--- src/rtl/miinst_dispatch_queue_if.sv ---
// Micro-instruction type package plus the dispatch-queue handshake interface.
// Ports (interface signals): enq_miinst/enq_valid/enq_ready (upstream enqueue), stall/flush (decode control),
//   deq_miinst_head/deq_valid (head entry to decode), count (occupancy). master = upstream/decode side, slave = queue.
package miinst_pkg;

  typedef struct packed {
    logic [31:0] pc;
    logic [7:0]  opcode;
    logic [4:0]  rd;
    logic [4:0]  rs1;
    logic [4:0]  rs2;
  } miinst_t;

  // A nop keeps the pc of the last consumed instruction so decode still sees a sane pc.
  function automatic miinst_t nop(input logic [31:0] pc);
    miinst_t m;
    m    = '0;
    m.pc = pc;
    return m;
  endfunction

endpackage

interface miinst_dispatch_queue_if #(
  parameter int DEPTH = 4
);
  import miinst_pkg::*;

  localparam int CNT_W = $clog2(DEPTH) + 1;

  miinst_t            enq_miinst;
  logic               enq_valid;
  logic               enq_ready;
  logic               stall;
  logic               flush;
  miinst_t            deq_miinst_head;
  logic               deq_valid;
  logic [CNT_W-1:0]   count;

  modport master (
    output enq_miinst, enq_valid, stall, flush,
    input  enq_ready, deq_miinst_head, deq_valid, count
  );

  modport slave (
    input  enq_miinst, enq_valid, stall, flush,
    output enq_ready, deq_miinst_head, deq_valid, count
  );

endinterface

--- src/rtl/miinst_dispatch_queue.sv ---
// Micro-instruction FIFO feeding decode; presents the head entry, or nop(last_pc) when empty.
// Ports: i_clk, i_rst (async active-high), io_q (slave modport: enq/stall/flush in; head/deq_valid/enq_ready/count out).
// Optional macro MIQ_BYPASS_EN: empty-queue enqueue is visible at the head in the same cycle (zero latency).
module miinst_dispatch_queue
  import miinst_pkg::*;
#(
  parameter int DEPTH = 4
) (
  input  logic                       i_clk,
  input  logic                       i_rst,
  miinst_dispatch_queue_if.slave     io_q
);

  localparam int PTR_W = $clog2(DEPTH);
  localparam int CNT_W = PTR_W + 1;
  localparam logic [CNT_W-1:0] FULL_CNT = CNT_W'(DEPTH);

  miinst_t            r_mem [DEPTH];
  logic [PTR_W-1:0]   r_rd_ptr;
  logic [PTR_W-1:0]   r_wr_ptr;
  logic [CNT_W-1:0]   r_count;
  logic [31:0]        r_last_pc;

  logic               w_empty;
  logic               w_enq_ready;
  logic               w_bypass;
  logic               w_bypass_take;
  logic               w_push;
  logic               w_pop;

  assign w_empty     = (r_count == '0);
  // Readiness depends only on occupancy, so a full queue never accepts even if it pops this cycle.
  assign w_enq_ready = (r_count != FULL_CNT);

`ifdef MIQ_BYPASS_EN
  assign w_bypass = w_empty & io_q.enq_valid & ~io_q.flush;
`else
  assign w_bypass = 1'b0;
`endif
  // A bypassed entry consumed directly by decode never touches storage.
  assign w_bypass_take = w_bypass & ~io_q.stall;

  assign w_push = io_q.enq_valid & w_enq_ready & ~io_q.flush & ~w_bypass_take;
  assign w_pop  = ~w_empty & ~io_q.stall & ~io_q.flush;

  assign io_q.enq_ready       = w_enq_ready;
  assign io_q.count           = r_count;
  assign io_q.deq_valid       = ~w_empty | w_bypass;
  assign io_q.deq_miinst_head = !w_empty ? r_mem[r_rd_ptr] :
                                w_bypass ? io_q.enq_miinst : nop(r_last_pc);

  // Storage is deliberately left unreset; validity is tracked by r_count alone.
  always_ff @(posedge i_clk) begin
    if (w_push) begin
      r_mem[r_wr_ptr] <= io_q.enq_miinst;
    end
  end

  always_ff @(posedge i_clk or posedge i_rst) begin
    if (i_rst) begin
      r_rd_ptr  <= '0;
      r_wr_ptr  <= '0;
      r_count   <= '0;
      r_last_pc <= '0;
    end else if (io_q.flush) begin
      // last_pc survives a flush so the nop still carries the last retired pc.
      r_rd_ptr <= '0;
      r_wr_ptr <= '0;
      r_count  <= '0;
    end else begin
      if (w_push) begin
        r_wr_ptr <= r_wr_ptr + PTR_W'(1);
      end
      if (w_pop) begin
        r_rd_ptr  <= r_rd_ptr + PTR_W'(1);
        r_last_pc <= r_mem[r_rd_ptr].pc;
      end else if (w_bypass_take) begin
        r_last_pc <= io_q.enq_miinst.pc;
      end
      if (w_push && !w_pop) begin
        r_count <= r_count + CNT_W'(1);
      end else if (w_pop && !w_push) begin
        r_count <= r_count - CNT_W'(1);
      end
    end
  end

  // Occupancy must stay within 0..DEPTH.
  always @(posedge i_clk) begin
    if (!i_rst) begin
      assert (!(w_push && !w_pop && r_count == FULL_CNT))
        else $error("dispatch queue overflow");
      assert (!(w_pop && !w_push && r_count == '0))
        else $error("dispatch queue underflow");
    end
  end

endmodule

--- src/flat_wrapper.sv ---
// flat-port wrapper written by rule: the top's interface ports become plain ports
module miinst_dispatch_queue_flat import miinst_pkg::*;
#(
  parameter int DEPTH = 4
)
  (i_clk, i_rst, io_q_enq_miinst, io_q_enq_valid, io_q_stall, io_q_flush, io_q_enq_ready, io_q_deq_miinst_head, io_q_deq_valid, io_q_count);
  miinst_dispatch_queue_if #(.DEPTH(DEPTH)) io_q_i ();
  input  logic i_clk;
  input  logic i_rst;
  input wire logic [$bits(io_q_i.enq_miinst)-1:0] io_q_enq_miinst;
  input wire logic [$bits(io_q_i.enq_valid)-1:0] io_q_enq_valid;
  input wire logic [$bits(io_q_i.stall)-1:0] io_q_stall;
  input wire logic [$bits(io_q_i.flush)-1:0] io_q_flush;
  output wire logic [$bits(io_q_i.enq_ready)-1:0] io_q_enq_ready;
  output wire logic [$bits(io_q_i.deq_miinst_head)-1:0] io_q_deq_miinst_head;
  output wire logic [$bits(io_q_i.deq_valid)-1:0] io_q_deq_valid;
  output wire logic [$bits(io_q_i.count)-1:0] io_q_count;
  assign io_q_i.enq_miinst = io_q_enq_miinst;
  assign io_q_i.enq_valid = io_q_enq_valid;
  assign io_q_i.stall = io_q_stall;
  assign io_q_i.flush = io_q_flush;
  assign io_q_enq_ready = io_q_i.enq_ready;
  assign io_q_deq_miinst_head = io_q_i.deq_miinst_head;
  assign io_q_deq_valid = io_q_i.deq_valid;
  assign io_q_count = io_q_i.count;
  miinst_dispatch_queue #(.DEPTH(DEPTH)) u_core (.i_clk(i_clk), .i_rst(i_rst), .io_q(io_q_i));
endmodule
--- config.mk ---
export PLATFORM = asap7
export DESIGN_NAME = miinst_dispatch_queue_flat
export DESIGN_NICKNAME = d
export VERILOG_FILES = /design/src/rtl/miinst_dispatch_queue_if.sv /design/src/rtl/miinst_dispatch_queue.sv /design/src/flat_wrapper.sv
export SDC_FILE = /design/constraint.sdc
export NUM_CORES = 1
export LEC_CHECK = 0
export CORE_UTILIZATION = 55
export CORNER = WC
export DETAILED_ROUTE_END_ITERATION = 6
export DONT_BUFFER_PORTS = 1
export HOLD_SLACK_MARGIN = 6.0
export PLACE_DENSITY = 0.73
export SETUP_SLACK_MARGIN = 20.0
export SYNTH_ARGS = -nofsm -noshare
export SYNTH_HDL_FRONTEND = slang
export SYNTH_SLANG_ARGS = --single-unit
--- constraint.sdc ---
# times in ps, capacitances in fF
create_clock -name i_clk -period 780 [get_ports i_clk]
set_clock_uncertainty 20 [all_clocks]
set_input_delay 156 -clock i_clk [delete_from_list [all_inputs] [get_ports i_clk]]
set_output_delay 156 -clock i_clk [all_outputs]
set_load 2 [all_outputs]
# Yosys cells after proc, flatten, opt, wreduce, memory -nomap -nowiden
# Memories as Yosys holds them, arrays and structs flattened.
# Cells that the tools add are included.
# totals
reg_bits	39
ram_bits	220
in_bits	60
memories	1
out_inout_bits	60
# mem_list
memory	words	word_bits	read_ports	rd_ports_with_merged_regs	write_ports	line	text
u_core.r_mem	4	55	1	0	1	miinst_dispatch_queue.sv:18	miinst_t r_mem [DEPTH];
# classes
n_addsub	4
n_bitwise	7
n_eq_ne	1
mux	11
reduce_logical	9
# op_table
cell	count
two-way mux 55 bit	1
two-way mux 32 bit	1
two-way mux 3 bit	3
two-way mux 2 bit	4
adder 2 x 1 -> 2 bit, second input constant	2
AND 1 bit	4
nonzero test 2 bit	2
adder 3 x 1 -> 3 bit, second input constant	1
zero test 3 bit	1
inequality test 3 bit, second input constant	1
NOT 1 bit	3
nonzero test 3 bit	1
subtractor 3 x 1 -> 3 bit, second input constant	1
logical AND 1 bit	2
zero test 1 bit	2
two-way mux 1 bit	2
AND reduction 2 bit	1

# Depth between registers and ports, before layout
# Gate-level depths: netlist of run 1.
# logic_depth
ltp_word	8
ltp_mapped	10
mapped_depth_nobuf	9

# Worst setup path before layout of run 1
# OpenSTA, ideal clock, no wires.
# synth_timing
path_kind	register -> output
start	register u_core.r_rd_ptr[1]
end	output io_q_deq_miinst_head[14]
path_stages_with_launch	7
n_path_buf	4
required_ps	604.0
arrival_ps	352.8
slack_ps	251.2
cell_sequence	DFFASRHQNx1 > BUFx2 > BUFx2 > BUFx3 > BUFx2 > OA211x2 > OA21x2
# synth_via
elab_chain_cells	2
# synth_lines
item	line	text
from (decl)	miinst_dispatch_queue.sv:19	logic [PTR_W-1:0] r_rd_ptr;
from (signal assigned)	miinst_dispatch_queue.sv:75	r_rd_ptr <= r_rd_ptr + PTR_W'(1);
memory read (4 x 55 bit)	n/a	
two-way mux 55 bit	miinst_dispatch_queue.sv:49	assign io_q.deq_miinst_head = !w_empty ? r_mem[r_rd_ptr] :
to (decl)	flat_wrapper.sv:15	output wire logic [$bits(io_q_i.deq_miinst_head)-1:0] io_q_deq_miinst_head;
# No other way between the ends.

# Final worst setup path of run 1
# layout_timing
start	register u_core.r_rd_ptr[1]
end	output io_q_deq_miinst_head[3]
# The elaborated chain is that of the path after synthesis.

==> results of run 1 <==
[critical path, cell delays in order, from the launching register on]
cell and delay (ps):
DFFASRHQNx1 104, BUFx6f 72, BUFx4f 86, NAND2x1 20
OA211x2 54, OA21x2 45
[timing repair]
action                                  CTS  global route
endpoints found under the setup margin    0            19
resized for setup                         0             4
endpoints found under the hold margin   152             2
hold buffers                             57             2
[through the flow]
| stage | instances | worst slack [ps] | cell area, um^2 | utilization |
|---|---|---|---|---|
| final | 1580 | 37.0 | 188 | 0.586 |
| after global routing | 1580 | 20.2 | 188 | 0.586 |
| after CTS | 1578 | 33.6 | 187 | 0.585 |
| after detailed placement | 1461 | 179 | 175 | 0.546 |
| after global placement | 1461 | 187 | 175 | 0.546 |
| after floorplan | 1407 | 251 | 181 | - |
[sequential cells by signal (all words and copies together), names as in the netlist]
register           cells
u_core.r_wr_ptr        2
u_core.io_q.count      3
u_core.r_last_pc      32
u_core.r_mem         220
u_core.r_rd_ptr        2
[power by group]
group	total [mW]	internal, mW	leakage [nW]	switching [mW]
combinational	0.463	0.254	1310	0.208
sequential	0.614	0.527	755	0.0859
clock	0.262	0.153	152	0.110
total	1.34	0.934	2220	0.403
[logic make-up (layout without fill, tap and decap cells)]
logic type / Yosys count / after routing
compound gates: 459 / 459
simple gates: 421 / 421
flops: 259 / 259
buf+inv: 225 / 266
xor+xnor: 3 / 3
fa+ha+maj: 1 / 1
other cells: 1 / 39
[cell type report]
class                   instances  area, um^2  area share
multi-input cells             884        82.5       0.440
flip-flops and latches        259        78.9       0.421
clock buffers                  57        8.19      0.0437
repair buffers                 84        6.77      0.0361
inverters                     122        5.45      0.0291
well taps                     132        3.85      0.0205
tie cells                      39        1.71     0.00909
clock inverters                 3       0.262     0.00140
[layer usage]
layer	wire length [um]	global-route usage	part of all wire
M5	102	0.0220	0.031
M2	1390	0.245	0.41
M4	369	0.0341	0.11
M3	1480	0.184	0.44
M6	0	0	0
M7	0	0	0
[worst max-delay path by stage]
stage	from	slack [ps]	cells after the start	end
finish	u_core.r_rd_ptr[1]$_DFFE_PP0P_	37	5	io_q_deq_miinst_head[3]
global route	u_core.r_rd_ptr[1]$_DFFE_PP0P_	20	5	io_q_deq_miinst_head[3]
CTS	u_core.r_rd_ptr[1]$_DFFE_PP0P_	34	5	io_q_deq_miinst_head[3]
detailed placement	u_core.r_rd_ptr[1]$_DFFE_PP0P_	179	5	io_q_deq_miinst_head[15]
global placement	u_core.r_rd_ptr[1]$_DFFE_PP0P_	187	5	io_q_deq_miinst_head[3]
floorplan	u_core.r_rd_ptr[1]$_DFFE_PP0P_	251	6	io_q_deq_miinst_head[14]
[cells in the mapped netlist]
master,instances
OAI21x1,1
AND4x1,1
AND3x1,7
BUFx2,61
NOR2x1,166
AO211x2,1
BUFx12f,21
OA21x2,90
OR4x1,1
NAND2x1,146
DFFHQNx1,220
AO21x2,62
INVx4,1
BUFx6f,6
BUFx3,14
BUFx4f,1
XOR2x2,1
XNOR2x2,2
FAx1,1
OR3x1,7
AND2x2,90
TIEHIx1,1
OAI22x1,1
INVx2,1
AO21x1,224
INVx1,120
OA211x2,79
DFFASRHQNx1,39
AOI21x1,1
OR2x2,3
==> flow_summary.ini, run 1 <==
[sta]
rsz0062_at_grt = no
final_hold_viol_count = 0
layout_min_cycle_time_ps = 743
finalSetupViolCount = 0
maxSlewViolCount = 0
worst_slew_pin_slew_ps = 270
max_freq_ghz = 1.35
fin_hold_ws_ps = 22.5
slew_headroom = 0.156
finalCritPeriodShare = 0.953
setup_tns_ps = 0

[layout]
fillCellCount = 1654
final_common_cell = AO21x1
syn2layout_area_growth_pct = 4.81
fin_nets = 1485
diodes = 0
layout_common_cells = 224 x AO21x1, 220 x DFFHQNx1, 166 x NOR2x1
drive_above_1_share = 0.329

[power]
leakagePower_nw = 2220
total_power_mw = 1.34
ir_worst_vdd_uv = 1700
powerDensity_nw_per_um2 = 7140

[die]
die_h_um = 20.0
ioPinCount = 120
coreArea_um2 = 320
die_w_um = 20.0
initial_core_util = 0.559
row_count = 66
dieArea_um2 = 402

[clocking]
clk_latency_ps = 135
clk_path_buf_depth = 3
clk_pin_slew_ps = 23
cts_root_buf = BUFx4
cts.sinks = 259
htree_levels = 2
numCtsBuffers = 34
cts_setup_buffers = 0
cts_tree = done

[setup_path]
r2r-end = u_core.r_mem[2][46]$_DFFE_PP_
path_class = flip-flop to output port
critPathMaxFanout = 77
required_ps = 604
r2r_start = u_core.io_q.count[1]$_DFFE_PP0P_
crit_path_end_kind = output port
regToRegSetupSlack_ps = 206
r2r_cells = 6
startpoint_type = flip-flop
arrival_ps = 567

[global_route]
grt_max_degree = 85
grt_pass1_wl_um = 5240
grt_pass1_vias = 10262
overflow = 0
track_usage = 0.0987

[worst_hold_path]
hold_path_end = u_core.r_wr_ptr[0]$_DFFE_PP0P_
hold_depth = 2
hold_class = input pin to flip-flop
hold_start = io_q_flush

[synth]
avgSynthCellArea_um2 = 0.131
yosys.area.top_type_share = 0.358
syn_area_um2 = 179
yosysSeqAreaShare = 0.441
synth-xor-area-share = 0.00269
synth_comb_area_leader = compound AO/OA/AOI/OAI gates
synth-seq-cells = 259
ys_top_cells_by_area = DFFHQNx1 36%, AO21x1 11%, DFFASRHQNx1 8.3%
synthCells = 1369
ys_types = 30
yosys.area_share.simple = 0.206
synth_fa_ha_area_frac = 0.00114
synth.largest_area_cell = DFFHQNx1
synth_compound_area_frac = 0.251
yosysWarnings = 1

[detailed_routing]
drc = 0
antenna_left = 0
dr_total_vias = 11394
drt-total-wl_um = 3340
viasPerCell = 7.21
dr.pass1.iters = 3
first_iter_violations = 251
wl_per_cell_um = 2.11

[placed_design]
place.gp.congestion = 0.566
place.detailed.hpwl_um = 1960
port_buffers = 0

[status]
status = finished clean

[flow_run]
drv_cap = 0
No activity file was read; power rests on OpenSTA's default activity.
==> inputs of run 2 (changes only) <==
SETUP_SLACK_MARGIN = 50.0   (was 20.0)
==> flow_summary.ini, run 2 (same netlist as run 1, synthesis figures left out) <==
[status]
status = finished clean

[layout]
fillCellCount = 1653
layout_common_cells = 224 x AO21x1, 220 x DFFHQNx1, 166 x NOR2x1
fin_nets = 1485
diodes = 0
seqCellArea_um2 = 78.9
regMostFlops = u_core.r_mem
finish.utilization = 0.586
multi_input_area_um2 = 82.5
drive_above_1_share = 0.329
final_common_cell = AO21x1
largest_reg_flops = 220
final_area_um2 = 188
syn2layout_area_growth_pct = 4.85
fin_cells = 1580

[detailed_routing]
wl_per_cell_um = 2.11
antenna_left = 0
dr_wl_m4_um = 369
dr_total_vias = 11386
wl_m2_um = 1390
drc = 0
dr.pass1.iters = 3
drt-total-wl_um = 3340
first_iter_violations = 251
wl_m3_um = 1480
viasPerCell = 7.21

[sta]
layout_min_cycle_time_ps = 727
slew_headroom = 0.168
rsz0062_at_grt = no
final_hold_viol_count = 0
worst_slew_pin_slew_ps = 266
setup_tns_ps = 0
finalSetupViolCount = 0
finalCritPeriodShare = 0.932
fin_hold_ws_ps = 22.5
maxSlewViolCount = 0
fin_ws_ps = 53.2
max_freq_ghz = 1.38

[worst_hold_path]
hold_class = input pin to flip-flop

[global_route]
grt_max_degree = 85
grt_pass1_wl_um = 5240
track_usage = 0.0987
grt_pass1_vias = 10261
overflow = 0

[die]
initial_core_util = 0.559
die_w_um = 20.0
die_h_um = 20.0
ioPinCount = 120
dieArea_um2 = 402
row_count = 66
coreArea_um2 = 320

[setup_path]
path_class = flip-flop to output port
required_ps = 604
startpoint_type = flip-flop
arrival_ps = 551
critPathMaxFanout = 77
crit_path_end_kind = output port

[power]
total_power_mw = 1.34
ir_worst_vdd_uv = 1700
leakagePower_nw = 2220
powerDensity_nw_per_um2 = 7130

[clocking]
htree_levels = 2
clk_pin_slew_ps = 23
cts_tree = done
clk_path_buf_depth = 3
cts_setup_buffers = 0
cts.sinks = 259
clk_latency_ps = 135
numCtsBuffers = 34
cts_root_buf = BUFx4

[flow_run]
drv_cap = 0

[placed_design]
placed_area_um2 = 175
place.detailed.hpwl_um = 1960
port_buffers = 0
post-place-ws_ps = 179
place.gp.congestion = 0.566
place_inst = 1461
run 2: report_power, final:
| group | internal, mW | total (mW) | switching (mW) |
|---|---|---|---|
| Combinational | 0.254 | 0.463 | 0.208 |
| Clock | 0.153 | 0.262 | 0.110 |
| Sequential | 0.527 | 0.614 | 0.0859 |
| Total | 0.934 | 1.34 | 0.403 |
run 2: final cells by class:
class,count,area share
clock buffer,57,0.0437
clock inverter,3,0.00140
inverter,122,0.0291
multi-input combinational,884,0.439
sequential,259,0.421
tap,132,0.0205
tie,39,0.00909
timing repair buffer,84,0.0364
run 2: final timing paths:
kind,from,endpoint,slack [ps],cells after the start
min in group asynchronous,i_rst,u_core.r_last_pc[5]$_DFFE_PP0P_,34,2
worst min register to register,u_core.r_mem[3][2]$_DFFE_PP_,u_core.r_mem[3][2]$_DFFE_PP_,77,2
worst max register to register,u_core.io_q.count[1]$_DFFE_PP0P_,u_core.r_mem[2][46]$_DFFE_PP_,206,6
worst min-delay path,io_q_flush,u_core.r_wr_ptr[0]$_DFFE_PP0P_,23,2
max in group asynchronous,i_rst,u_core.r_last_pc[26]$_DFFE_PP0P_,554,3
worst max-delay path,u_core.r_rd_ptr[1]$_DFFE_PP0P_,io_q_deq_miinst_head[3],53,5
run 2: critical path, stage by stage, from the launching register on:
cell	delay, ps
DFFASRHQNx1	98
BUFx8	72
BUFx4f	82
NAND2x1	20
OA211x2	54
OA21x2	45
run 2: timing repair:
item | in CTS | in global routing
gates resized for setup | 4 | 2
hold endpoints to repair | 152 | 2
hold buffers | 57 | 2
endpoints found under the setup margin | 20 | 20
run 2: per-layer routing:
metal	vias to the layer above	GRT usage	share of wire
M1	4530	-	-
M6	0	0	0
M5	0	0.0220	0.031
M7	-	0	0
M3	563	0.184	0.44
M2	6190	0.245	0.41
M4	103	0.0341	0.11
==> inputs of run 3 (changes only) <==
CORE_UTILIZATION = 50   (was 55)
PLACE_DENSITY = 0.68   (was 0.73)
==> flow_summary.ini, run 3 (same netlist as run 1, synthesis figures left out) <==
[layout]
fin_nets = 1536
final_common_cell = AO21x1
diodes = 0
drive_above_1_share = 0.351
largest_reg_flops = 220
layout_common_cells = 224 x AO21x1, 220 x DFFHQNx1, 166 x NOR2x1
syn2layout_area_growth_pct = 6.69
regMostFlops = u_core.r_mem

[placed_design]
place.detailed.hpwl_um = 1970
post-place-ws_ps = 197
place.gp.congestion = 0.548
port_buffers = 0

[detailed_routing]
viasPerCell = 7.11
wl_per_cell_um = 2.18
drt-total-wl_um = 3560
first_iter_violations = 204
dr_wl_m4_um = 394
wl_m3_um = 1560
antenna_left = 0
dr.pass1.iters = 4
drc = 0
dr_total_vias = 11630
wl_m2_um = 1480

[sta]
finalSetupViolCount = 0
final_hold_viol_count = 0
worst_slew_pin_slew_ps = 241
slew_headroom = 0.246
fin_ws_ps = 31.1
finalCritPeriodShare = 0.960
maxSlewViolCount = 0
rsz0062_at_grt = yes
setup_tns_ps = 0
max_freq_ghz = 1.34
layout_min_cycle_time_ps = 749

[global_route]
grt_pass1_wl_um = 5450
grt_max_degree = 97
track_usage = 0.0964
grt_pass1_vias = 10321
overflow = 0

[setup_path]
crit_path_end_kind = output port
worst_path_max_delay_cell = DFFASRHQNx1
slowest_delay_ps = 118
arrival_ps = 573
path_class = flip-flop to output port
startpoint_type = flip-flop
critPathMaxFanout = 96
required_ps = 604
crit_path_cell_trace = BUFx16f, NAND2x1, OA211x2, AO21x1, OA21x2

[die]
initial_core_util = 0.510
coreArea_um2 = 351
ioPinCount = 120
row_count = 69
die_w_um = 20.9
die_h_um = 20.9
dieArea_um2 = 438

[clocking]
htree_levels = 1
cts_tree = done
cts.sinks = 259
clk_latency_ps = 153
clk_path_buf_depth = 3
cts_root_buf = BUFx4
numCtsBuffers = 31
clk_pin_slew_ps = 25

[flow_run]
drv_cap = 0

[worst_hold_path]
hold_class = input pin to flip-flop

[status]
status = finished clean

[power]
leakagePower_nw = 2240
ir_worst_vdd_uv = 1710
powerDensity_nw_per_um2 = 6930
run 3: layout make-up:
class | instances | area [um^2]
Multi-Input combinational cell | 884 | 82.5
Sequential cell | 259 | 78.9
Inverter | 122 | 5.47
Tap cell | 138 | 4.02
Clock inverter | 1 | 0.0729
Clock buffer | 54 | 7.44
Timing Repair Buffer | 138 | 10.9
Fill cell | 1816 | 160
Tie cell | 39 | 1.71
run 3: worst max-delay path: cells and delay by family, from the launching register on:
| family | cells | cell delay, ps |
|---|---|---|
| AND/OR/NAND/NOR | 1 | 51 |
| flip-flops | 1 | 118 |
| buffers and inverters | 1 | 57 |
| AO/OA/AOI/OAI | 3 | 131 |
run 3: metal layers:
metal / vias to the layer above / global-route usage / share of wire
M6: 0 / 0 / 0
M1: 4630 / - / -
M4: 112 / 0.0357 / 0.11
M3: 585 / 0.182 / 0.44
M2: 6303 / 0.232 / 0.42
M7: - / 0 / 0
M5: 0 / 0.0232 / 0.036
run 3: path summary, 6_finish.rpt:
check / from / end / slack (ps) / cells after the start
worst max register to register: u_core.io_q.count[1]$_DFFE_PP0P_ / u_core.io_q.count[2]$_DFFE_PP0P_ / 229 / 9
min in group asynchronous: i_rst / u_core.r_last_pc[4]$_DFFE_PP0P_ / 26 / 2
worst min register to register: u_core.r_mem[0][38]$_DFFE_PP_ / u_core.r_mem[0][38]$_DFFE_PP_ / 77 / 2
worst max-delay path: u_core.r_rd_ptr[1]$_DFFE_PP0P_ / io_q_deq_miinst_head[52] / 31 / 5
max in group asynchronous: i_rst / u_core.r_last_pc[20]$_DFFE_PP0P_ / 555 / 3
worst min-delay path: io_q_enq_miinst[35] / u_core.r_mem[2][35]$_DFFE_PP_ / 19 / 2
run 3: power by group:
| group | switching, mW | internal, mW |
|---|---|---|
| clock | 0.108 | 0.135 |
| combinational | 0.211 | 0.257 |
| sequential | 0.0851 | 0.526 |
run 3: per-stage QoR:
step | area [um^2] | utilization | power [mW] | std cells | hold slack [ps]
after floorplan | 181 | - | 1.05 | 1407 | 74.2
after global placement | 174 | 0.497 | 1.08 | 1459 | 76.1
after detailed placement | 174 | 0.497 | 1.08 | 1459 | 76.3
after CTS | 186 | 0.530 | 1.32 | 1572 | 6.14
after global routing | 191 | 0.544 | 1.37 | 1635 | 6.01
final | 191 | 0.544 | 1.32 | 1635 | 18.7
run 3: repair_timing:
| action | in CTS | in global routing |
|---|---|---|
| endpoints found under the hold margin | 161 | 96 |
| hold buffers | 58 | 63 |
| pin swaps | 0 | 7 |
| setup buffers | 0 | 0 |
| endpoints found under the setup margin | 22 | 50 |
| resized for setup | 3 | 8 |
